[src/rtl/aes_core_scheduler.sv]
// aes_core_scheduler: round-robin sharing of one AES core with tagged responses and a FIPS-197 self-test
module aes_core_scheduler #(
    parameter int N_REQ = 2,
    parameter int TIMEOUT = 64,
    localparam int IDW = (N_REQ > 1) ? $clog2(N_REQ) : 1
) (
    input  logic                 clk,
    input  logic                 rst,
    input  logic [N_REQ-1:0]     req_valid,
    output logic [N_REQ-1:0]     req_ready,
    input  logic [N_REQ-1:0]     req_mode,
    input  logic [N_REQ*128-1:0] req_data,
    input  logic [N_REQ*128-1:0] req_key,
    output logic                 rsp_valid,
    input  logic                 rsp_ready,
    output logic [127:0]         rsp_data,
    output logic [IDW-1:0]       rsp_id,
    output logic                 rsp_err,
    output logic                 core_start,
    output logic                 core_mode,
    output logic [127:0]         core_din,
    output logic [127:0]         core_key,
    input  logic                 core_done,
    input  logic [127:0]         core_dout,
    input  logic                 kat_start,
    output logic                 kat_busy,
    output logic                 kat_pass,
    output logic                 kat_fail
);
    localparam int TW = $clog2(TIMEOUT) + 1;
    localparam logic [127:0] KAT_PT  = 128'h00112233445566778899aabbccddeeff;
    localparam logic [127:0] KAT_KEY = 128'h000102030405060708090a0b0c0d0e0f;
    localparam logic [127:0] KAT_CT  = 128'h69c4e0d86a7b0430d8cdb78070b4c55a;
    typedef enum logic [2:0] {IDLE, ISSUE, WAIT, RESP, KAT_E, KAT_EW, KAT_D, KAT_DW} state_t;
    state_t state;
    logic [IDW-1:0] rr_ptr;
    logic [IDW-1:0] gnt_id;
    logic [IDW-1:0] off;
    logic [IDW-1:0] nxt_ptr;
    logic [IDW:0] sum;
    logic [2*N_REQ-1:0] dbl;
    logic gnt_ok;
    logic [TW-1:0] timer;
    logic timer_hit;
    // rotate the valids so the first set bit is the offset from rr_ptr, then map back to an index
    always_comb begin
        dbl = {req_valid, req_valid} >> rr_ptr;
        gnt_ok = |req_valid;
        off = '0;
        for (int i = N_REQ - 1; i >= 0; i--) off = dbl[i] ? IDW'(i) : off;
        sum = {1'b0, rr_ptr} + {1'b0, off};
        gnt_id = IDW'((sum >= (IDW+1)'(N_REQ)) ? sum - (IDW+1)'(N_REQ) : sum);
        nxt_ptr = (gnt_id == IDW'(N_REQ - 1)) ? '0 : gnt_id + 1'b1;
        timer_hit = timer == TW'(TIMEOUT - 1);
        req_ready = (state == IDLE && !kat_start && gnt_ok) ? N_REQ'(1) << gnt_id : '0;
    end
    // scheduler FSM: arbitration, job issue, timeout, response hand-off and self-test sequencing
    always_ff @(posedge clk) begin
        if (rst) begin
            state <= IDLE;
            rr_ptr <= '0;
            timer <= '0;
            rsp_valid <= 1'b0;
            rsp_data <= '0;
            rsp_id <= '0;
            rsp_err <= 1'b0;
            core_start <= 1'b0;
            core_mode <= 1'b0;
            core_din <= '0;
            core_key <= '0;
            kat_busy <= 1'b0;
            kat_pass <= 1'b0;
            kat_fail <= 1'b0;
        end else begin
            core_start <= 1'b0;
            case (state)
                IDLE: begin
                    if (kat_start) begin
                        kat_pass <= 1'b0;
                        kat_fail <= 1'b0;
                        kat_busy <= 1'b1;
                        core_start <= 1'b1;
                        core_mode <= 1'b0;
                        core_din <= KAT_PT;
                        core_key <= KAT_KEY;
                        state <= KAT_E;
                    end else if (gnt_ok) begin
                        core_start <= 1'b1;
                        core_mode <= req_mode[gnt_id];
                        core_din <= req_data[128*gnt_id +: 128];
                        core_key <= req_key[128*gnt_id +: 128];
                        rsp_id <= gnt_id;
                        rr_ptr <= nxt_ptr;
                        state <= ISSUE;
                    end
                end
                ISSUE: begin
                    timer <= '0;
                    state <= WAIT;
                end
                WAIT: begin
                    if (core_done || timer_hit) begin
                        rsp_data <= core_done ? core_dout : '0;
                        rsp_err <= !core_done;
                        rsp_valid <= 1'b1;
                        state <= RESP;
                    end else begin
                        timer <= timer + 1'b1;
                    end
                end
                RESP: begin
                    if (rsp_ready) begin
                        rsp_valid <= 1'b0;
                        state <= IDLE;
                    end
                end
                KAT_E, KAT_D: begin
                    timer <= '0;
                    state <= (state == KAT_E) ? KAT_EW : KAT_DW;
                end
                KAT_EW: begin
                    if (core_done && core_dout == KAT_CT) begin
                        core_din <= core_dout;
                        core_mode <= 1'b1;
                        core_start <= 1'b1;
                        state <= KAT_D;
                    end else if (core_done || timer_hit) begin
                        kat_fail <= 1'b1;
                        kat_busy <= 1'b0;
                        state <= IDLE;
                    end else begin
                        timer <= timer + 1'b1;
                    end
                end
                KAT_DW: begin
                    if (core_done || timer_hit) begin
                        kat_pass <= core_done && core_dout == KAT_PT;
                        kat_fail <= !(core_done && core_dout == KAT_PT);
                        kat_busy <= 1'b0;
                        state <= IDLE;
                    end else begin
                        timer <= timer + 1'b1;
                    end
                end
                default: state <= IDLE;
            endcase
        end
    end
endmodule

[config.mk]
export PLATFORM = asap7
export DESIGN_NAME = aes_core_scheduler
export DESIGN_NICKNAME = d
export VERILOG_FILES = /design/src/rtl/aes_core_scheduler.sv
export SDC_FILE = /design/constraint.sdc
export NUM_CORES = 1
export LEC_CHECK = 0
export BUFFER_PORTS_ARGS = -buffer_cell BUFx2_ASAP7_75t_R
export CAP_MARGIN = 0
export CORE_MARGIN = 1
export CORE_UTILIZATION = 28
export CORNER = BC
export CTS_CLUSTER_SIZE = 12
export DETAILED_ROUTE_END_ITERATION = 8
export PLACE_DENSITY_LB_ADDON = 0.2
export SLEW_MARGIN = 20
export SYNTH_ARGS = -nofsm -noshare
export SYNTH_HDL_FRONTEND = slang
export SYNTH_SLANG_ARGS = --single-unit
[constraint.sdc]
# times in ps, capacitances in fF
create_clock -name clk -period 320 [get_ports clk]
set_input_delay 32 -clock clk [delete_from_list [all_inputs] [get_ports clk]]
set_output_delay 32 -clock clk [all_outputs]
set_load 3 [all_outputs]
==> impl_metrics.tcl, run 1 <==
set metrics [dict create \
    avgSynthCellArea_um2 0.121 \
    rows 122 \
    slew_headroom_pct 21.0 \
    ys_warn_count 1 \
    synthToLayoutAreaGrowth_pct 52.8 \
    clock-sinks 403 \
    cp-start-kind "flop" \
    synth_fp_nets 3199 \
    clkSlewWorstSetupHoldPaths_ps 11 \
    p_total_mw 9.47 \
    die_w_um 35.2 \
    fin_area_um2 473 \
    synthCells 2550 \
    wl_per_cell_um 3.24 \
    utilization_pct 43.2 \
    synth-main-ff-cell "DFFHQNx1" \
    slew_violations 0 \
    status "finished, final reports clean" \
    post-route-min-period_ps 308 \
    cts_max_level 2 \
    overflow 0 \
    period_share_pct 96.4 \
    critPathRequiredTime_ps 288 \
    path_class "flop to output pin" \
    core_mm2 0.00109 \
    drt_wl_total_um 15500 \
    fin_ws_ps 11.7 \
    skew_ps 6.46 \
    drc 0 \
    setup_violations 0 \
    port_buffers 1042 \
    fin_setup_tns_ps 0 \
    dpl-instance-area_um2 389 \
    rsz0062_at_grt "no" \
    clkLatencyLatePin_ps 74 \
    synth.top_cells.by_count "INVx1, DFFHQNx1, NOR2x1" \
    gp_routability_congestion 0.630 \
    placed_cells 3787 \
    hold_path_class "input pin to flop" \
    max_freq_ghz 3.24 \
    async_flop_share_pct 0 \
    grt_pass1_vias 29541 \
    final_nets 5133 \
    clockBufferDepth 3 \
    max_cap_viol_count 0 \
    cts_tree "built" \
    cts_made_buffers 39 \
    die-area_mm2 0.00124 \
    synth.most_common_cell "INVx1" \
    hpwl_um 11700 \
    synth.largest_area_cell "DFFHQNx1" \
    cts_root_buf "BUFx8" \
    grt_pass1_wl_um 20600 \
    fin_cells 4791 \
    grt_max_degree 73 \
    path_max_fanout 37 \
    ys_ff_latch 403 \
    ant_nets 0 \
    yosysTopAreaCellShare_pct 38.0 \
    detail_route.iter0.violations 654 \
    synth_cell_type_count 32 \
    hold_viol_final 0 \
    pre_cts_ws_ps 30.9 \
    antenna_cells 0 \
    drt_pass1_iterations 4 \
    p_leak_nw 301 \
    vias 34022 \
    die_h_um 35.2 \
    critPathArrivalTime_ps 276 \
    viasPerCell 7.10 \
    drive_gt1_share_pct 55.7 \
    tightest_slew_ps 253 \
    powerDensity_mw_per_mm2 20000 \
    gr-usage-all-layers_pct 14.2 \
    ys_top_cells_by_area "DFFHQNx1, NOR2x1, OA21x2, INVx1, AOI22x1" \
    fin_hold_ws_ps 3.77 \
    ir_worst_vdd_mv 7.14 \
    ios 1043 \
    seq_area_frac_synth_pct 38.0 \
    cp-end-kind "output pin" \
    syn_area_um2 309 \
    start_util_pct 28.3 \
]
where the power goes:
group | switching (mW) | internal [mW] | total [mW]
Clock | 0.780 | 1.13 | 1.91
Combinational | 2.44 | 2.07 | 4.51
Sequential | 0.299 | 2.75 | 3.05
layout make-up:
class | count | area (µm²)
timing repair buffer | 2089 | 156
clock buffer | 42 | 12.9
fill | 5706 | 621
timing repair inverter | 1 | 0.0875
tap | 306 | 8.92
multi-input combinational | 1481 | 156
sequential | 403 | 118
inverter | 469 | 20.7
layer usage:
layer	up-vias	global-route usage [%]	wire [µm]
M3	3107	26.7	6790
M7	-	0	4
M4	658	7.92	2410
M1	12421	-	-
M6	4	0	3
M2	17820	30.5	5480
M5	12	4.66	812
critical path, stage by stage, from the launching register on:
cell and delay, ps:
DFFHQNx2 42, AND3x2 26, INVx1 13, OR3x2 31, OR2x2 22, INVx4 12
BUFx12f 19, BUFx3 21
flip-flops by register name (all words and copies together), names as in the netlist:
| name | count |
|---|---|
| rsp_valid | 1 |
| rsp_id | 1 |
| kat_fail | 1 |
| core_din | 128 |
| state | 3 |
| core_key | 128 |
| rsp_err | 1 |
| core_start | 1 |
| kat_pass | 1 |
| kat_busy | 1 |
| timer | 7 |
| rr_ptr | 1 |
| core_mode | 1 |
| rsp_data | 128 |
kinds of logic after synthesis:
logic type               Yosys count  synth area share [%]
flip-flops                       403                  38.0
AND/OR/NAND/NOR                  729                  21.4
adder cells (fa/ha/maj)            2                0.0848
buffers and inverters            666                  11.6
AO/OA/AOI/OAI                    750                  29.0
final timing paths:
check,start,end,slack (ps),depth (start not counted)
setup / recovery,state[0],req_ready[0],12,7
hold / removal,req_data[222],core_din[94],4,5
setup reg to reg,timer[0],rsp_data[31],13,10
hold reg to reg,core_din[33],core_din[33],35,1
placed cells by master (no fill, tap or decap), drive strengths merged, types with 81 or more instances in the layout:
cell | Yosys | layout
DFFHQN | 403 | 403
AO21 | 111 | 111
INV | 469 | 470
NAND2 | 122 | 122
OA21 | 205 | 205
AND2 | 117 | 117
NOR2 | 242 | 242
AOI22 | 128 | 128
BUF | 197 | 2131
AO22 | 96 | 96
AND3 | 81 | 81
what timing repair did:
| item | in CTS | in global routing |
|---|---|---|
| resized for setup | 10 | 4 |
| pin swaps | 0 | 1 |
| hold buffers | 768 | 189 |
| hold endpoints to repair | 386 | 145 |
| setup endpoints to repair | 2 | 2 |
| gates cloned | 0 | 1 |
| setup buffers | 2 | 2 |
No activity file was read; power rests on OpenSTA's default activity.
==> run 2, diff against run 1 <==
Settings changed: ABC_AREA set to 1.
==> run 2 against run 1 <==
  * Non-clock buffer count grew 90
  * Maximum frequency grew 0.86%
  * Critical path depth shrank 1
  * Largest cell class unchanged
  * Register-to-register slack gained 10 ps
  * Sequential power grew 6%
  * Global-route usage shrank 1.9 points
  * Synthesized area grew 5.6%
  * Total power grew 11%
  * Wire length shrank 9.1%
  * Setup slack gained 2.6 ps
==> impl_metrics.tcl, run 2 <==
set metrics [dict create \
    status "finished, final reports clean" \
    clockBufferDepth 3 \
    critPathArrivalTime_ps 274 \
    drt_pass1_iterations 4 \
    p_leak_nw 310 \
    hold_viol_final 0 \
    viasPerCell 6.83 \
    port_buffers 1042 \
    period_share_pct 95.5 \
    gr-usage-all-layers_pct 12.3 \
    die_w_um 36.2 \
    ir_worst_vdd_mv 7.27 \
    synth_xor_area_share_pct 0 \
    core_mm2 0.00116 \
    post-route-min-period_ps 306 \
    crit_slowest_cell "DFFHQNx2" \
    fin_ws_ps 14.3 \
    clkLatencyLatePin_ps 72 \
    async_flop_share_pct 0 \
    syn_area_um2 327 \
    overflow 0 \
    synthCells 2729 \
    cts_root_buf "BUFx8" \
    final_nets 5387 \
    max_freq_ghz 3.27 \
    max_cap_viol_count 0 \
    grt_max_degree 77 \
    seq_area_frac_synth_pct 36.0 \
    hold_path_class "input pin to flop" \
    synth_comb_area_leader "compound AO/OA/AOI/OAI gates" \
    synth.most_common_cell "INVx1" \
    pre_cts_ws_ps 24.9 \
    synth.top_cells.by_count "INVx1, DFFHQNx1, AND2x2" \
    grt_pass1_wl_um 19400 \
    yosys.area_share.simple_pct 23.2 \
    synth-adder-area-share_pct 0.0402 \
    critPathRequiredTime_ps 288 \
    fin_setup_tns_ps 0 \
    synth_fp_nets 3378 \
    drive_gt1_share_pct 59.7 \
    fin_area_um2 494 \
    synth_compound_area_share_pct 27.9 \
    skew_ps 5.70 \
    drt_wl_total_um 14100 \
    max_stage_delay_ps 50 \
    yosysTopAreaCellShare_pct 36.0 \
    die-area_mm2 0.00131 \
    ant_nets 0 \
    path_cells "INVx2 -> OR3x1 -> AOI21x1 -> AND3x2 -> BUFx3 -> BUFx2" \
    slew_violations 0 \
    ys_ff_latch 403 \
    detail_route.iter0.violations 371 \
    tightest_slew_ps 144 \
    avgSynthCellArea_um2 0.120 \
    antenna_cells 0 \
    reg_top3 "core_din x128, core_key x128, rsp_data x128" \
    synth_cell_type_count 33 \
    cts_tree "built" \
    rows 126 \
    slew_headroom_pct 54.9 \
    powerDensity_mw_per_mm2 21300 \
    gp_routability_congestion 0.612 \
    hpwl_um 10500 \
    grt_pass1_vias 30823 \
    cts_max_level 2 \
    synthToLayoutAreaGrowth_pct 51.1 \
    cp-end-kind "output pin" \
    vias 34543 \
    final_common_cell "BUFx2" \
    ios 1043 \
    cts_made_buffers 39 \
    path_max_fanout 17 \
    ys_top_cells_by_area "DFFHQNx1, AO32x1, INVx1, AND2x2, OA21x2" \
    synth.largest_area_cell "DFFHQNx1" \
    start_util_pct 28.1 \
    clkSlewWorstSetupHoldPaths_ps 10 \
    path_class "flop to output pin" \
    cp-start-kind "flop" \
    ys_warn_count 1 \
    die_h_um 36.2 \
    layout_common_cells "BUFx2, INVx1, DFFHQNx1" \
    dpl-instance-area_um2 404 \
    wl_per_cell_um 2.79 \
    drc 0 \
    clock-sinks 403 \
    setup_violations 0 \
    utilization_pct 42.5 \
    synth-main-ff-cell "DFFHQNx1" \
]
-- run 2: cell types whose count changed after synthesis, moves of 95 or more --
cell,previous run,this run
AND2x2,117,254
AOI22x1,128,0
OR2x2,4,131
AO22x1,96,1
AO32x1,29,225
NOR2x1,242,92
AO21x1,111,5
-- run 2: cell families after synthesis --
family          Yosys count
buf+inv                 762
fa+ha+maj                 1
compound gates          773
flops                   403
simple gates            790
-- run 2: final timing paths --
kind                     start             to  slack, ps  cells past startpoint
setup / recovery      state[1]   req_ready[1]         14                      6
hold / removal    req_key[253]  core_key[125]          4                      4
setup reg to reg      state[2]  core_din[116]         23                     14
hold reg to reg   core_din[89]   core_din[89]         36                      1
-- run 2: area by class of cell --
type / count / area, µm²
clock buffer: 42 / 12.9
fill: 6179 / 667
inverter: 551 / 24.3
multi-input combinational: 1564 / 167
sequential: 403 / 118
tap: 316 / 9.21
timing repair buffer: 2179 / 162
-- run 2: what timing repair did --
item                                    4_1_cts  5_1_grt
setup buffers                                 3        4
pin swaps                                     1        0
resized for setup                             8        1
endpoints found under the hold margin       391      223
endpoints found under the setup margin        2        2
hold buffers                                804      232
-- run 2: metal layers --
layer	track usage, %	routed length (µm)	vias up
M3	23.7	6370	2781
M5	4.03	782	8
M4	6.79	1970	615
M7	0	3	-
M1	-	-	12926
M6	0	1	2
M2	25.7	4970	18211
-- run 2: power by group --
part           switching [mW]  internal [mW]
combinational            2.98           2.39
sequential              0.279           2.95
clock                   0.787           1.13
total                    4.05           6.48
-- run 2: through the flow --
step           hold slack [ps]  cells  power, mW
6_report                  4.39   5055       10.5
5_1_grt                 0.0956   5055       10.8
4_1_cts                  -15.4   4819       10.4
3_5_place_dp              36.1   3970       7.98
3_3_place_gp              36.0   3970       7.99
2_1_floorplan             35.1   2729       6.78
-- run 2: critical path, delay by kind of cell, from the launching register on --
kind	cells	cell delay, ps
buffers and inverters	3	61
AND/OR/NAND/NOR	2	60
flip-flops	1	50
AO/OA/AOI/OAI	1	22
==> run 3, diff against run 2 <==
Settings changed: ABC_AREA 1 to 0, PLACE_DENSITY set to 0.52, PLACE_DENSITY_LB_ADDON 0.2 to unset, SLEW_MARGIN 20 to unset.
==> run 3 against run 2 <==
  * Hold slack worse by 0.35 ps
  * Clock-buffer cell count is 1 lower
  * First-iteration DRC count is 80% higher
  * Final cell count is 4.4% lower
  * Register-to-register slack worse by 8 ps
  * Total power is 10% lower
  * Critical path type unchanged
==> impl_metrics.tcl, run 3 (same netlist as run 1, synthesis figures left out) <==
set metrics [dict create \
    powerDensity_mw_per_mm2 19900 \
    layout_common_cells "BUFx2, INVx1, DFFHQNx1" \
    rows 122 \
    tightest_slew_ps 157 \
    port_buffers 1042 \
    cts_max_level 2 \
    overflow 0 \
    fin_setup_tns_ps 0 \
    skew_ps 7.17 \
    slew_headroom_pct 50.9 \
    clock-sinks 403 \
    grt_pass1_vias 29681 \
    path_max_fanout 28 \
    fin_area_um2 474 \
    max_cap_viol_count 0 \
    grt_max_degree 78 \
    setup_violations 0 \
    cp-end-kind "output pin" \
    final_nets 5174 \
    wl_m2_um 5540 \
    clockBufferDepth 3 \
    rsz0062_at_grt "no" \
    reg2reg_to "rsp_data[80]" \
    critPathArrivalTime_ps 274 \
    cts_made_buffers 39 \
    cts_tree "built" \
    reg_top3 "core_din x128, core_key x128, rsp_data x128" \
    synthToLayoutAreaGrowth_pct 53.4 \
    post-route-min-period_ps 306 \
    die_h_um 35.2 \
    fin_hold_ws_ps 4.03 \
    drt_wl_total_um 15800 \
    die_w_um 35.2 \
    wl_m4_um 2450 \
    dpl-instance-area_um2 389 \
    final_common_cell "BUFx2" \
    pre_cts_ws_ps 30.9 \
    period_share_pct 95.5 \
    p_total_mw 9.44 \
    reg2reg_from "timer[0]" \
    hpwl_um 11800 \
    ant_nets 0 \
    drive_gt1_share_pct 56.1 \
    wl_per_cell_um 3.26 \
    slew_violations 0 \
    core_mm2 0.00109 \
    clkSlewWorstSetupHoldPaths_ps 10 \
    p_leak_nw 302 \
    cp-start-kind "flop" \
    fin_ws_ps 14.3 \
    die-area_mm2 0.00124 \
    vias 34556 \
    gp_routability_congestion 0.637 \
    viasPerCell 7.15 \
    min_from "req_data[163]" \
    cts_root_buf "BUFx8" \
    ir_worst_vdd_mv 7.49 \
    reg2regPathDepth 10 \
    drt_pass1_iterations 4 \
    grt_pass1_wl_um 20900 \
    clkLatencyLatePin_ps 74 \
    hold_viol_final 0 \
    antenna_cells 0 \
    gr-usage-all-layers_pct 14.4 \
    min_to "core_din[35]" \
    path_class "flop to output pin" \
    start_util_pct 28.3 \
    hold_path_class "input pin to flop" \
    ios 1043 \
    wl_m3_um 6960 \
    critPathRequiredTime_ps 288 \
    detail_route.iter0.violations 667 \
    max_freq_ghz 3.27 \
    drc 0 \
    status "finished, final reports clean" \
    reg2reg_slack_ps 15 \
    worstHoldPathCells 5 \
]
[run 3: worst max-delay path by stage]
stage | from | depth (start not counted) | endpoint
after detailed placement | core_dout[1] | 10 | core_din[62]
after floorplan | state[2] | 9 | core_key[121]
after CTS | rr_ptr | 6 | req_ready[0]
after global routing | rr_ptr | 6 | req_ready[0]
after global placement | core_dout[126] | 10 | core_din[99]
final | rr_ptr | 6 | req_ready[0]
[run 3: metal layers]
metal / vias to the layer above / global-route usage (%)
M4: 601 / 7.88
M3: 3107 / 27.3
M1: 12505 / -
M5: 6 / 4.61
M6: 0 / 0
M7: - / 0
M2: 18337 / 31.2
[run 3: what timing repair did]
action	4_1_cts	5_1_grt
pin swaps	0	0
gates cloned	0	0
hold buffers	770	226
setup endpoints to repair	2	2
hold endpoints to repair	390	166
setup buffers	2	1
gates resized for setup	5	1
[run 3: final cells by class]
class	count	area, µm²
well taps	306	8.92
inverters	469	20.6
fillers	5770	619
flip-flops and latches	403	118
repair buffers	2131	158
clock buffers	41	12.2
clock inverters	3	0.598
multi-input cells	1481	156
[run 3: per-stage QoR]
stage | util [%] | instances
final | 43.4 | 4834
after detailed placement | 35.5 | 3791
after CTS | 41.9 | 4607
after global placement | 35.5 | 3791
after global routing | 43.4 | 4834
after floorplan | - | 2550
[run 3: critical path, cell delays in order (launching register included)]
cell      delay (ps)
DFFHQNx1          43
INVx1              8
MAJx3             50
OR2x2             34
INVx2              9
BUFx4f            22
BUFx2             24
[run 3: report_power, final]
part           switching [mW]  internal [mW]  total [mW]
Clock                   0.806           1.08        1.89
Combinational            2.44           2.06        4.51
Sequential              0.299           2.75        3.05
Total                    3.55           5.89        9.44
